File: src/rtl/mux4_rr_arbiter.sv
// ---------------------------------------------------------------------------
// mux4_rr_arbiter
//
// Round-robin arbiter and sequencer for the shared 4-to-1 one-bit mux.
// Four requesters compete for the single mux output. One requester is granted
// at a time, and the mux select is driven from a register. An owner may keep
// the grant for as long as it keeps requesting. Once it has held the grant for
// MAX_HOLD cycles, it is moved off the grant if any other requester is
// waiting. An owner with no competitors is never moved off.
//
// Parameters:
//   MAX_HOLD   - maximum consecutive grant cycles while others wait (1..15)
//   CW         - hold counter width, 2**CW must exceed MAX_HOLD
//
// Ports:
//   i_clk      - clock, all state changes on the rising edge
//   i_rst      - synchronous active-high reset
//   i_req      - request vector, i_req[i] owns mux input d(i+1)
//   o_gnt      - registered one-hot grant, all-zero when idle
//   o_sel      - registered mux select, index of the granted requester;
//                holds its last value while idle
//   o_valid    - registered, high whenever o_gnt is non-zero
//   o_hold_cnt - saturating count of cycles the current owner has held the
//                grant (debug), zero while idle
// ---------------------------------------------------------------------------
module mux4_rr_arbiter #(
  parameter int MAX_HOLD = 8,
  parameter int CW       = 4
) (
  input  logic          i_clk,
  input  logic          i_rst,
  input  logic [3:0]    i_req,
  output logic [3:0]    o_gnt,
  output logic [1:0]    o_sel,
  output logic          o_valid,
  output logic [CW-1:0] o_hold_cnt
);

  typedef enum logic {
    IDLE = 1'b0,
    BUSY = 1'b1
  } state_t;

  localparam logic [CW-1:0] HOLD_LIMIT = CW'(MAX_HOLD);
  localparam logic [CW-1:0] HOLD_SAT   = {CW{1'b1}};

  state_t        r_state;
  logic [1:0]    r_ptr;
  logic [3:0]    r_gnt;
  logic [1:0]    r_sel;
  logic          r_valid;
  logic [CW-1:0] r_hold;

  logic [3:0]    w_otherReq;
  logic          w_ownerReq;
  logic [2:0]    w_allPick;
  logic [2:0]    w_othPick;
  logic          w_doGrant;
  logic          w_goIdle;
  logic [1:0]    w_grantIdx;

  // Searches ptr, ptr+1, ptr+2, ptr+3 (mod 4) and returns {found, index} of
  // the first set request. The 2-bit add gives the wrap-around for free.
  function automatic logic [2:0] rrPick(input logic [3:0] reqs,
                                        input logic [1:0] start);
    logic       found;
    logic [1:0] idx;
    logic [1:0] cand;
    found = 1'b0;
    idx   = start;
    for (int k = 0; k < 4; k++) begin
      cand = start + 2'(k);
      if (!found && reqs[cand]) begin
        found = 1'b1;
        idx   = cand;
      end
    end
    return {found, idx};
  endfunction

  // While BUSY, r_sel is the owner index. Masking the owner out gives the set
  // of competitors used both for release handover and for forced rotation.
  assign w_ownerReq = i_req[r_sel];
  assign w_otherReq = i_req & ~(4'b0001 << r_sel);
  assign w_allPick  = rrPick(i_req, r_ptr);
  assign w_othPick  = rrPick(w_otherReq, r_ptr);

  // Decide whether this edge makes a new grant, drops to idle, or keeps the
  // current owner. A release with competitors hands over on the same edge,
  // so there is no idle gap.
  always_comb begin
    w_doGrant  = 1'b0;
    w_goIdle   = 1'b0;
    w_grantIdx = r_sel;
    case (r_state)
      IDLE: begin
        if (w_allPick[2]) begin
          w_doGrant  = 1'b1;
          w_grantIdx = w_allPick[1:0];
        end
      end
      BUSY: begin
        if (!w_ownerReq) begin
          if (w_othPick[2]) begin
            w_doGrant  = 1'b1;
            w_grantIdx = w_othPick[1:0];
          end else begin
            w_goIdle = 1'b1;
          end
        end else if ((r_hold >= HOLD_LIMIT) && w_othPick[2]) begin
          w_doGrant  = 1'b1;
          w_grantIdx = w_othPick[1:0];
        end
      end
      default: begin
        w_goIdle = 1'b1;
      end
    endcase
  end

  // State machine and registered outputs. Reset takes priority over every
  // other input, including an active grant. Every new grant moves the pointer
  // one past the winner, which gives the round-robin order. r_sel is left
  // untouched when going idle.
  always_ff @(posedge i_clk) begin
    if (i_rst) begin
      r_state <= IDLE;
      r_ptr   <= 2'd0;
      r_gnt   <= 4'b0000;
      r_sel   <= 2'd0;
      r_valid <= 1'b0;
      r_hold  <= '0;
    end else if (w_doGrant) begin
      r_state <= BUSY;
      r_ptr   <= w_grantIdx + 2'd1;
      r_gnt   <= 4'b0001 << w_grantIdx;
      r_sel   <= w_grantIdx;
      r_valid <= 1'b1;
      r_hold  <= CW'(1);
    end else if (w_goIdle) begin
      r_state <= IDLE;
      r_gnt   <= 4'b0000;
      r_valid <= 1'b0;
      r_hold  <= '0;
    end else if ((r_state == BUSY) && (r_hold != HOLD_SAT)) begin
      r_hold <= r_hold + CW'(1);
    end
  end

  assign o_gnt      = r_gnt;
  assign o_sel      = r_sel;
  assign o_valid    = r_valid;
  assign o_hold_cnt = r_hold;

endmodule

File: config.mk
export PLATFORM = ihp-sg13g2
export DESIGN_NAME = mux4_rr_arbiter
export DESIGN_NICKNAME = d
export VERILOG_FILES = /design/src/rtl/mux4_rr_arbiter.sv
export SDC_FILE = /design/constraint.sdc
export NUM_CORES = 1
export LEC_CHECK = 0
export BUFFER_PORTS_ARGS = -buffer_cell sg13g2_buf_2
export CORE_AREA = 18 18 81 84
export CTS_BUF_LIST = sg13g2_buf_2
export CTS_CLUSTER_DIAMETER = 100
export CTS_CLUSTER_SIZE = 5
export DETAILED_ROUTE_END_ITERATION = 16
export DIE_AREA = 0 0 99 102
export GPL_ROUTABILITY_DRIVEN = 0
export MAX_ROUTING_LAYER = Metal4
export PLACE_DENSITY_LB_ADDON = 0.12
export SLEW_MARGIN = 15
export SYNTH_ARGS = -nofsm -noshare
export SYNTH_HDL_FRONTEND = slang
export SYNTH_SLANG_ARGS = --single-unit
File: constraint.sdc
create_clock -name i_clk -period 4.4 [get_ports i_clk]
set_clock_uncertainty 0.05 [all_clocks]
set_input_delay 1.32 -clock i_clk [delete_from_list [all_inputs] [get_ports i_clk]]
set_output_delay 1.32 -clock i_clk [all_outputs]
set_load 0.01 [all_outputs]
# After elaboration in Yosys (flattened, before gate mapping)
# Index checks and enable logic that the tools add are counted.
# classes
shift,2
n_reduce_logical,17
n_addsub,5
eq_ne,1
bitwise,3
mux,52
magnitude_cmp,6
# op_table
operator,n
$mux 1,29
$mux 2,10
$bmux 1 s2,9
$lt 2x3->1 const B,5
$logic_and 1x1->1,8
$mux 4,2
$shl 1x2->4 const A,2
$logic_not 1->1,6
$add 2x1->2 const B,2
$add 2x2->2 const B,2
$add 4x1->4 const B,1
$and 4x4->4,1
$ge 4x4->1 const B,1
$ne 4x4->1 const B,1
$not 4->4,1
$pmux 2 s2,1
$reduce_bool 3->1,1
$reduce_or 3->1,1
$pmux 1 s2,1
$reduce_bool 2->1,1
$not 1->1,1
# word_totals
out_inout_bits,11
inputBits,6
wordCells,92
reg_bits,13

# Logic depth before layout (Yosys ltp)
# Gate-level depths: netlist of run 1.
# logic_depth
word_depth,21
mapped_depth,9
depth_no_buf,7

# Worst setup path after synthesis of run 1
# OpenSTA, ideal clock, no wires.
# synth_path
kind,input port to flip-flop
startpoint,input i_req[1]
endpoint,register r_ptr[1]
cell_stages,8
required_time_ns,4.223
n_path_buf,1
arrival_ns,2.290
setup_slack_ns,1.933
setup_time_ns,0.127
cell_sequence,buf_4 > nor4_1 > a21oi_1 > o21ai_1 > a21oi_1 > a221oi_1 > nand2b_1 > nand3_1
# synth_via
elab_chain_cells,18
elab_cells_between_ends,57
# synth_rtl
item,line_no,rtl
"start, declared",32,"input logic [3:0] i_req,"
$and 4x4->4,84,assign w_otherReq = i_req & ~(4'b0001 << r_sel);
$bmux 1 s2,73,if (!found && reqs[cand]) begin
$mux 1 (not written as such),73,
$mux 1,73,
$logic_not 1->1,73,
$logic_and 1x1->1,73,
$mux 1,73,
$logic_not 1->1,73,
[... 2 more ...],--,
$logic_not 1->1,73,
$logic_and 1x1->1,73,
$mux 1,73,
$logic_and 1x1->1,110,end else if ((r_hold >= HOLD_LIMIT) && w_othPick[2]) begin
$mux 2,110,
$mux 2,103,if (!w_ownerReq) begin
$pmux 2 s2,95,case (r_state)
$add 2x1->2,135,r_ptr <= w_grantIdx + 2'd1;
"end signal, assigned",135,
"end, declared",48,logic [1:0] r_ptr;
# Several ways; a longest one is shown, not always the timed one. The select of a mux whose other input is x is not followed.
# A chain may end at the register's enable or synchronous reset.

# Worst setup path in the final report of run 1
# layout_path
startpoint,input i_req[0]
endpoint,register r_gnt[1] (netlist: o_gnt[1])
# layout_via
elab_chain_cells,19
elab_cells_between_ends,62
# layout_rtl
item,line_no,rtl
$and 4x4->4,84,
$bmux 1 s2,73,
$mux 1 (not written as such),73,
$mux 1,73,
$logic_not 1->1,73,
$logic_and 1x1->1,73,
$mux 1,73,
$logic_not 1->1,73,
[... 3 more ...],--,
$logic_and 1x1->1,73,
$mux 1,73,
$logic_and 1x1->1,110,
$mux 2,110,
$mux 2,103,
$pmux 2 s2,95,
$shl 1x2->4,136,r_gnt <= 4'b0001 << w_grantIdx;
$mux 4,133,end else if (w_doGrant) begin
"end signal, assigned",136,
"end, declared",49,logic [3:0] r_gnt;
# Several ways; a longest one is shown, not always the timed one. The select of a mux whose other input is x is not followed.

==> flow_summary_export.csv, run 1 <==
group,metric,value,unit
final_layout,final_cells,181,
synthesis,ys.flop_type,"dfrbpq_1",
clocking,cts_tree,"done",
clocking,root_buffer,"buf_2",
grt,grt_pass1_vias,1085,
final_layout,diodes,0,
synthesis,ys_seq_area_share,32.0,%
detailed_routing,wl_metal4,272,microns
synthesis,ys_ff_latch,13,
timing,drv_fanout,0,
detailed_routing,drt-initial-drc-count,128,
critical_path,cp_data_arrival_time,2.71,ns
critical_path,startpoint_type,"input pin",
synthesis,yosysWarningCount,1,
power_and_ir_drop,total_power,378,uW
critical_path,crit_fanout,7,
final_layout,nets,188,
timing,hold_viol,0,
place,dp.cells,177,
grt,grt_pass1_wl,6340,microns
detailed_routing,ant_nets,0,
critical_path,required,4.40,ns
grt,grt.total_usage,7.69,%
clocking,postCtsHoldBufs,0,
die,start_util,49.6,%
timing,fin_crit_sh,61.7,%
grt,grt_max_degree,9,
detailed_routing,via_per_inst,6.19,
synthesis,synthXorXnorAreaFrac,1.46,%
status,status,"complete, no violations",
timing,layout_min_cycle_time,2.72,ns
die,dieHeight,102,microns
power_and_ir_drop,powerDensity,173,nW/um^2
synthesis,netlist_instances,148,
detailed_routing,wl_per_cell,20.8,microns
critical_path,path_class,"in -> reg",
place,port_buffers,16,
critical_path,critPathCaptureType,"flip-flop",
clocking,clock_path_buffers,2,
die,nWellTaps,0,
die,coreArea,4010,sq um
clocking,cts_setup_buffers,0,
critical_path,cp_cell_sequence,"buf_2 -> buf_1 -> nor4_1 -> a21oi_1 -> o21ai_1 -> a21oi_1 -> a221oi_1 -> nand3_1 -> o21ai_1",
die,ioPinCount,17,
grt,overflow,0,
timing,drv_slew,0,
final_layout,layout.cells.most_common_list,"o21ai_1, buf_2, nand2_1, a21oi_1",
die,dieArea,10100,sq um
timing,rsz0062_at_grt,"false",
die,die_w,99,microns
detailed_routing,vias,1120,
grt,antenna_found_initial,0,
clocking,clk_pin_slew_worst_paths,0.07,ns
clocking,cts_num_sinks,13,
min_path,min_path_type,"reg -> reg",
synthesis,ys_types,31,
detailed_routing,topRoutingLayerUsed,"Metal4",
clocking,htree_levels,1,
synthesis,synth_compound_area_share,23.8,%
final_layout,area_growth_syn_to_layout,9.85,%
critical_path,crit_path_max_incr_delay,0.42,ns
synthesis,synth-simple-area-share,26.2,%
power_and_ir_drop,vdd_drop_max,1.38,mV
detailed_routing,totalWireLength,3770,microns
critical_path,cp_slowest_cell,"nor4_1",
power_and_ir_drop,power_leakage,118,nW
synthesis,ys_top_cells_by_area,"dfrbpq_1, o21ai_1, a21oi_1, nand2_1, nand2b_1",
job,maxCapViolCount,0,
detailed_routing,drcViolationCount,0,
timing,max_freq,0.368,GHz
synthesis,synth_top_area_cell,"dfrbpq_1",
timing,timing.slew.headroom,81.6,%
synthesis,synth_top_area_share,32.0,%
synthesis,synth_comb_area_leader,"simple AND/OR/NAND/NOR gates",
timing,worst_pin_slew,0.462,ns
detailed_routing,drt-metal2-wl,2000,microns
final_layout,mostFrequentLayoutCell,"o21ai_1",
detailed_routing,drt_first_pass_iters,4,
clocking,worstSkewPairLatency,0.17,ns
place,hpwl,3080,microns
timing,tns,0,ns
clocking,cts_buffers,3,
die,std_cell_rows,17,
clocking,cts_resized,0,
synthesis,synth_mux_area_share,5.75,%
final_layout,drive_above_1_share,12.2,%
detailed_routing,dr_wl_metal3,1500,microns
synthesis,syn_avg_cell_area,13.4,sq um
synthesis,synth_area,1990,sq um
timing,finalSetupViolations,0,
cells by family after synthesis:
group / Yosys count
and+or+nand+nor: 59
AOI/OAI and AO/OA: 47
buffers and inverters: 21
DFF: 13
muxes: 5
xor gates and xnor gates: 2
other: 1
per-layer routing:
metal / track usage [%] / up-vias
Metal5: - / -
Metal4: 0.564 / 0
Metal3: 7.47 / 42
Metal2: 15.1 / 494
Metal1: - / 584
worst max-delay path, delay by kind of cell:
kind	cells	cell delay, ns
buffers and inverters	2	0.21
AO/OA/AOI/OAI	5	0.58
AND/OR/NAND/NOR	2	0.59
sequential cells by signal (all words and copies together), names as in the netlist:
signal	cells
o_valid	1
o_sel	2
o_hold_cnt	4
r_ptr	2
o_gnt	4
area by class of cell:
cell class / instances / area (sq um)
Clock inverter: 1 / 5.44
Tie cell: 13 / 94.3
Fill cell: 253 / 1830
Timing Repair Buffer: 26 / 218
Sequential cell: 13 / 637
Clock buffer: 3 / 27.2
Multi-Input combinational cell: 113 / 1140
Inverter: 12 / 65.3
synth_stat cells, types with 3 or more instances:
cell	instances
a21o_1	3
a21oi_1	14
a221oi_1	5
a22oi_1	5
buf_4	5
dfrbpq_1	13
inv_1	12
nand2_1	14
nand2b_1	11
nand3_1	7
nand3b_1	3
nor2_1	10
nor3_1	3
o21ai_1	20
power breakdown:
group	internal [mW]	total (mW)	switching, mW
sequential	0.182	0.193	0.0113
combinational	0.0622	0.148	0.0855
clock	0.0144	0.0378	0.0233
worst paths after layout:
kind / from / to / slack, ns / cells after the start
hold / removal: o_gnt[3]$_SDFFE_PP0P_ / o_gnt[3]$_SDFFE_PP0P_ / 0.26 / 2
setup / recovery: i_req[0] / o_gnt[1]$_SDFFE_PP0P_ / 1.68 / 9
hold reg to reg: o_gnt[3]$_SDFFE_PP0P_ / o_gnt[3]$_SDFFE_PP0P_ / 0.26 / 2
setup reg to reg: o_sel[1]$_SDFFE_PP0P_ / o_gnt[1]$_SDFFE_PP0P_ / 2.65 / 8
metrics by stage:
stage          util [%]  area, sq um  setup slack [ns]  hold slack, ns
6_report           54.5         2180              1.68           0.261
5_1_grt            54.5         2180              1.49           0.290
4_1_cts            54.5         2180              1.70           0.268
3_5_place_dp       53.7         2150              1.51           0.243
3_3_place_gp       53.7         2150              1.55           0.240
2_1_floorplan         -         2080              1.93           0.252
No activity file was read; power rests on OpenSTA's default activity.
==> run 2, diff against run 1 <==
- ABC_AREA: unset -> 1
- clock period: 4.4 -> 2.6 ns (I/O delays scaled with it)
==> run 2 against run 1 <==
Effect of this change:
- first-iteration DRC count fell by 37%
- utilization rose by 4.9 points
- die area did not move
- synthesized area is 7.2% higher
- clock power is 74% higher
- critical path depth up 7
- via count increased by 12%
- routed wire length up 8.9%
- power grew to 3.1 times the previous value
- worst setup slack worse by 1.0 ns
- cell area rose by 9.0%
- critical endpoint unchanged
- largest cell class unchanged
- largest power group is now combinational logic
==> flow_summary_export.csv, run 2 <==
group,metric,value,unit
min_path,min_from,"o_gnt[0]$_SDFFE_PP0P_",
synthesis,yosysMostFrequentCell,"nand2_1",
power_and_ir_drop,seq_power_share,34.2,%
critical_path,r2r-end,"o_gnt[3]$_SDFFE_PP0P_",
die,nWellTaps,0,
power_and_ir_drop,powerDensity,493,nW/um^2
detailed_routing,vias,1255,
critical_path,path_common_cell,"nand2_1",
synthesis,ys_ff_latch,13,
final_layout,num-fill-cells,250,
synthesis,ys_top_cells_by_area,"dfrbpq_1, nand2_1, nand3_1, nand2_2, nor2_1",
clocking,clock_path_buffers,2,
clocking,htree_levels,1,
synthesis,synth_top_area_share,29.9,%
final_layout,nets,232,
detailed_routing,ant_nets,0,
timing,fin_crit_sh,74.3,%
detailed_routing,wl_per_cell,18.3,microns
grt,grt_max_degree,9,
critical_path,cp_slowest_cell,"nand3_1",
timing,layout_min_cycle_time,1.93,ns
grt,overflow,0,
power_and_ir_drop,p_comb_share,60.2,%
synthesis,ys_types,24,
grt,grt.total_usage,8.34,%
critical_path,path_class,"in -> reg",
clocking,cts_setup_buffers,0,
detailed_routing,via_per_inst,5.58,
final_layout,drive_above_1_share,17.3,%
final_layout,utilization,59.4,%
place,port_buffers,16,
power_and_ir_drop,clockPowerShare,5.6,%
grt,grt_pass1_vias,1216,
power_and_ir_drop,sw_frac_of_total,46.1,%
clocking,postCtsHoldBufs,0,
clocking,worstSkewPairLatency,0.18,ns
critical_path,r2r-start,"r_ptr[0]$_SDFFE_PP0P_",
grt,antenna_found_initial,0,
die,coreArea,4010,sq um
die,dieArea,10100,sq um
timing,tns,0,ns
power_and_ir_drop,power_leakage,107,nW
synthesis,ys_top_cells_by_count,"nand2_1, nand3_1, inv_1",
clocking,cts_num_sinks,13,
power_and_ir_drop,vdd_drop_max,10.8,mV
synthesis,ys_seq_area_share,29.9,%
critical_path,crit_fanout,4,
timing,drv_fanout,0,
detailed_routing,drt_first_pass_iters,4,
critical_path,crit_path_max_incr_delay,0.18,ns
timing,finalSetupViolations,0,
critical_path,critPathCaptureType,"flip-flop",
critical_path,cp_cell_sequence,"buf_2 -> inv_1 -> nor2_1 -> nand2_1 -> nand2_1 -> nor2_1 -> nand3_1 -> nand2_1 -> nand2_2 -> nor2_2 -> nor2b_2 -> inv_2 -> nor2_2 -> nor2_2 -> nand2_1 -> nand2_1",
synthesis,syn_avg_cell_area,11.1,sq um
timing,rsz0062_at_grt,"false",
timing,timing.slew.headroom,89.3,%
die,ioPinCount,17,
die,die_w,99,microns
critical_path,required,2.61,ns
timing,worst_pin_slew,0.268,ns
critical_path,r2r_cells,14,
job,maxCapViolCount,0,
clocking,cts_buffers,3,
grt,grt_pass1_wl,6920,microns
synthesis,netlist_instances,192,
status,status,"complete, no violations",
die,std_cell_rows,17,
critical_path,rrSetupSlack,0.89,ns
final_layout,mostFrequentLayoutCell,"nand2_1",
place,hpwl,3500,microns
critical_path,startpoint_type,"input pin",
detailed_routing,drt-initial-drc-count,81,
timing,drv_slew,0,
clocking,clk_pin_slew_worst_paths,0.07,ns
synthesis,synth_area,2130,sq um
detailed_routing,drcViolationCount,0,
final_layout,area_growth_syn_to_layout,11.7,%
min_path,hold_end,"o_gnt[0]$_SDFFE_PP0P_",
timing,hold_viol,0,
critical_path,cp_data_arrival_time,1.95,ns
final_layout,diodes,0,
clocking,root_buffer,"buf_2",
clocking,cts_resized,0,
clocking,cts_tree,"done",
timing,max_freq,0.518,GHz
power_and_ir_drop,p_int,632,uW
synthesis,ys.flop_type,"dfrbpq_1",
synthesis,synth_top_area_cell,"dfrbpq_1",
detailed_routing,totalWireLength,4110,microns
min_path,min_path_type,"reg -> reg",
synthesis,yosysWarningCount,1,
final_layout,layout.cells.most_common_list,"nand2_1, nand3_1, buf_2",
die,start_util,53.2,%
power_and_ir_drop,netSwitchingPower,541,uW
min_path,hold_depth,2,
die,dieHeight,102,microns
-- run 2: changes by cell type after synthesis, moves of 4 or more --
cell      before  now
nand3_1        7   22
a22oi_1        5    0
nand2b_1      11    2
nor2_2         0    5
nor2_1        10   14
nand2_1       14   72
buf_4          5    1
o21ai_1       20    4
nand2_2        1   10
inv_1         12   17
a221oi_1       5    0
a21oi_1       14    9
-- run 2: critical path, delay by kind of cell --
family	cells	cell delay [ns]
AND/OR/NAND/NOR	13	1.00
buffers and inverters	3	0.17
-- run 2: kinds of logic after synthesis --
kind of cell    Yosys count  synth area share [%]
buf+inv                  21                  6.81
flops                    13                  29.9
simple gates            140                  54.8
compound gates           14                  6.13
other cells               1                 0.340
xor+xnor                  3                  2.04
-- run 2: final cells by class --
cell class | instances | area (sq um) | share of cell area (%)
Sequential cell | 13 | 637 | 26.8
Tie cell | 13 | 94.3 | 3.96
Clock inverter | 1 | 5.44 | 0.229
Timing Repair Buffer | 19 | 167 | 7.01
Inverter | 19 | 107 | 4.50
Multi-Input combinational cell | 157 | 1340 | 56.4
Clock buffer | 3 | 27.2 | 1.14
-- run 2: power by group through the flow --
stage / logic (mW) / clock network (mW) / registers, mW
CTS: 0.704 / 0.0671 / 0.401
detailed placement: 0.701 / 0 / 0.407
global route: 0.796 / 0.0738 / 0.410
floorplan: 0.544 / 0 / 0.406
global placement: 0.681 / 0 / 0.406
finish: 0.706 / 0.0657 / 0.401
-- run 2: how the worst max path moves through the flow --
stage	from	to	slack [ns]	cells after the start
3_3_place_gp	i_req[0]	o_gnt[0]$_SDFFE_PP0P_	0.54	14
4_1_cts	i_req[0]	o_gnt[1]$_SDFFE_PP0P_	0.67	16
6_report	i_req[0]	o_gnt[1]$_SDFFE_PP0P_	0.67	16
2_1_floorplan	i_req[0]	o_gnt[1]$_SDFFE_PP0P_	0.81	15
3_5_place_dp	i_req[0]	o_gnt[1]$_SDFFE_PP0P_	0.48	16
5_1_grt	i_req[0]	o_gnt[1]$_SDFFE_PP0P_	0.50	17
-- run 2: routing by layer --
layer   global-route usage [%]  vias up  routed length (microns)
Metal1                       -      670                        -
Metal2                    17.6      537                     2410
Metal3                    7.28       48                     1490
Metal4                   0.376        0                      208
Metal5                       -        -                        0
-- run 2: stage by stage --
stage,hold WS [ns],setup WS (ns),cells,total power [mW],cell area [sq um]
after floorplan,0.246,0.810,204,0.949,2220
after global placement,0.233,0.542,221,1.09,2350
after detailed placement,0.237,0.481,221,1.11,2350
after CTS,0.260,0.668,225,1.17,2380
after global routing,0.282,0.499,225,1.28,2380
final,0.252,0.668,225,1.17,2380
==> run 3, diff against run 2 <==
- CORE_AREA: 18 18 81 84 -> unset
- CORE_MARGIN: unset -> 18
- CORE_UTILIZATION: unset -> 54
- DIE_AREA: 0 0 99 102 -> unset
- clock period: 2.6 -> 1.65 ns (I/O delays scaled with it)
==> run 3 against run 2 <==
Effect of this change:
- sequential power is 59% higher
- cell area is 12% higher
- die area is 3.3% lower
- via count is 9.1% higher
- global-route usage is 0.43 points higher
- first-iteration DRC count is 27% higher
- combinational power is 98% higher
- clock power is 55% higher
- flip-flop and latch count stayed put
- final cell count is 12% higher
- sequential share of layout area is 2.6 points lower
- power is 82% higher
- critical endpoint is now o_gnt[2]$_SDFFE_PP0P_
- largest power group unchanged
==> flow_summary_export.csv, run 3 (synthesis gave the netlist of run 2 again) <==
group,metric,value,unit
clocking,clk_pin_slew_worst_paths,0.07,ns
timing,hold_viol,0,
detailed_routing,via_per_inst,5.43,
critical_path,crit_path_max_incr_delay,0.24,ns
detailed_routing,drt-initial-drc-count,103,
power_and_ir_drop,vdd_drop_max,15.5,mV
clocking,cts_num_sinks,13,
detailed_routing,drt-metal2-wl,2330,microns
clocking,postCtsHoldBufs,0,
clocking,clock_path_buffers,2,
status,status,"complete, no violations",
die,ioPinCount,17,
timing,fin_crit_sh,95.5,%
final_layout,seq_area,642,sq um
clocking,root_buffer,"buf_2",
critical_path,cp_data_arrival_time,1.59,ns
detailed_routing,topRoutingLayerUsed,"Metal4",
clocking,worstSkewPairLatency,0.17,ns
final_layout,num-fill-cells,217,
die,die_w,98.8,microns
critical_path,critPathCaptureType,"flip-flop",
die,nWellTaps,0,
clocking,cts_tree,"done",
critical_path,cp_slowest_cell,"dfrbpq_2",
critical_path,crit_fanout,4,
timing,layout_min_cycle_time,1.58,ns
power_and_ir_drop,powerDensity,802,nW/um^2
timing,worst_pin_slew,0.195,ns
critical_path,startpoint_type,"flip-flop",
grt,overflow,0,
place,port_buffers,16,
die,dieHeight,98.8,microns
timing,drv_fanout,0,
die,std_cell_rows,16,
final_layout,multi_input_area,1390,sq um
detailed_routing,drt_first_pass_iters,4,
detailed_routing,drcViolationCount,0,
detailed_routing,totalWireLength,4420,microns
critical_path,required,1.66,ns
timing,rsz0062_at_grt,"true",
detailed_routing,ant_nets,0,
final_layout,nets,259,
grt,grt_max_degree,9,
grt,antenna_found_initial,0,
critical_path,cp_cell_sequence,"buf_2 -> xor2_1 -> buf_2 -> nand3_1 -> nand2_1 -> nand3_1 -> nand2_2 -> nand2_2 -> nor2b_1 -> nor2b_2 -> a21oi_1 -> nand2_1 -> nand2_1",
timing,layout_setup_ws,0.0747,ns
job,maxCapViolCount,0,
detailed_routing,wl_metal4,264,microns
die,start_util,56.5,%
timing,max_freq,0.635,GHz
place,hpwl,3480,microns
critical_path,path_common_cell,"nand2_1",
grt,grt_pass1_vias,1324,
timing,timing.slew.headroom,92.2,%
final_layout,mostFrequentLayoutCell,"nand2_1",
detailed_routing,wl_per_cell,17.5,microns
critical_path,path_class,"reg -> reg",
grt,grt.total_usage,8.77,%
final_layout,drive_above_1_share,24.6,%
die,coreArea,3770,sq um
detailed_routing,dr_wl_metal3,1830,microns
place,pre_cts_ws,-0.140,ns
final_layout,diodes,0,
detailed_routing,vias,1369,
timing,drv_slew,0,
final_layout,layout.cells.most_common_list,"nand2_1, buf_2, buf_1",
timing,finalSetupViolations,0,
final_layout,area_growth_syn_to_layout,24.8,%
power_and_ir_drop,power_leakage,77.8,nW
timing,tns,0,ns
min_path,min_path_type,"reg -> reg",
final_layout,utilization,70.5,%
die,dieArea,9770,sq um
clocking,htree_levels,1,
grt,grt_pass1_wl,6960,microns
clocking,cts_buffers,3,
-- run 3: cell count changes in the layout (fill, tap and decap cells not counted), moves of 3 or more --
cell,change
nor2_2,+4
buf_1,+20
dfrbpq_2,+3
dfrbpq_1,-3
nor2_1,-4
nand2_1,-7
nand2_2,+7
buf_2,+5
-- run 3: what timing repair did --
| action | in CTS | in global routing |
|---|---|---|
| setup buffers | 0 | 10 |
| endpoints found under the setup margin | 0 | 12 |
| resized for setup | 0 | 20 |
-- run 3: area by class of cell --
class                      instances  share of cell area [%]
clock inverter                     1                   0.205
inverter                          19                    4.09
clock buffer                       3                    1.02
tie                               13                    3.55
timing repair buffer              46                    14.9
sequential                        13                    24.1
multi-input combinational        157                    52.1
-- run 3: critical path: cells and delay by family (launching register included) --
| family | cells | cell delay, ns |
|---|---|---|
| compound gates | 1 | 0.12 |
| buf+inv | 2 | 0.23 |
| xor+xnor | 1 | 0.14 |
| flops | 1 | 0.24 |
| simple gates | 9 | 0.69 |
-- run 3: stage by stage --
stage          hold WS, ns  cell area, sq um  power, mW  cells
2_1_floorplan        0.246              2220       1.50    204
3_3_place_gp         0.234              2480       1.80    238
3_5_place_dp         0.236              2480       1.84    238
4_1_cts              0.259              2510       1.95    242
5_1_grt              0.281              2660       2.31    252
6_report             0.257              2660       2.13    252
-- run 3: where the power goes --
| part | switching (mW) | internal (mW) | total, mW |
|---|---|---|---|
| Combinational | 0.826 | 0.571 | 1.40 |
| Clock | 0.0636 | 0.0384 | 0.102 |
| Sequential | 0.0700 | 0.566 | 0.636 |
-- run 3: layer usage --
metal / vias to the layer above / global-route usage (%)
Metal4: 0 / 0.412
Metal5: - / -
Metal3: 57 / 10.0
Metal1: 722 / -
Metal2: 590 / 15.5
-- run 3: worst paths after layout --
kind,from,endpoint,slack (ns),cells past startpoint
worst max-delay path,r_ptr[0]$_SDFFE_PP0P_,o_gnt[2]$_SDFFE_PP0P_,0.07,13
worst min-delay path,o_gnt[2]$_SDFFE_PP0P_,o_gnt[2]$_SDFFE_PP0P_,0.26,2
worst max register to register,r_ptr[0]$_SDFFE_PP0P_,o_gnt[2]$_SDFFE_PP0P_,0.07,13
worst min register to register,o_gnt[2]$_SDFFE_PP0P_,o_gnt[2]$_SDFFE_PP0P_,0.26,2
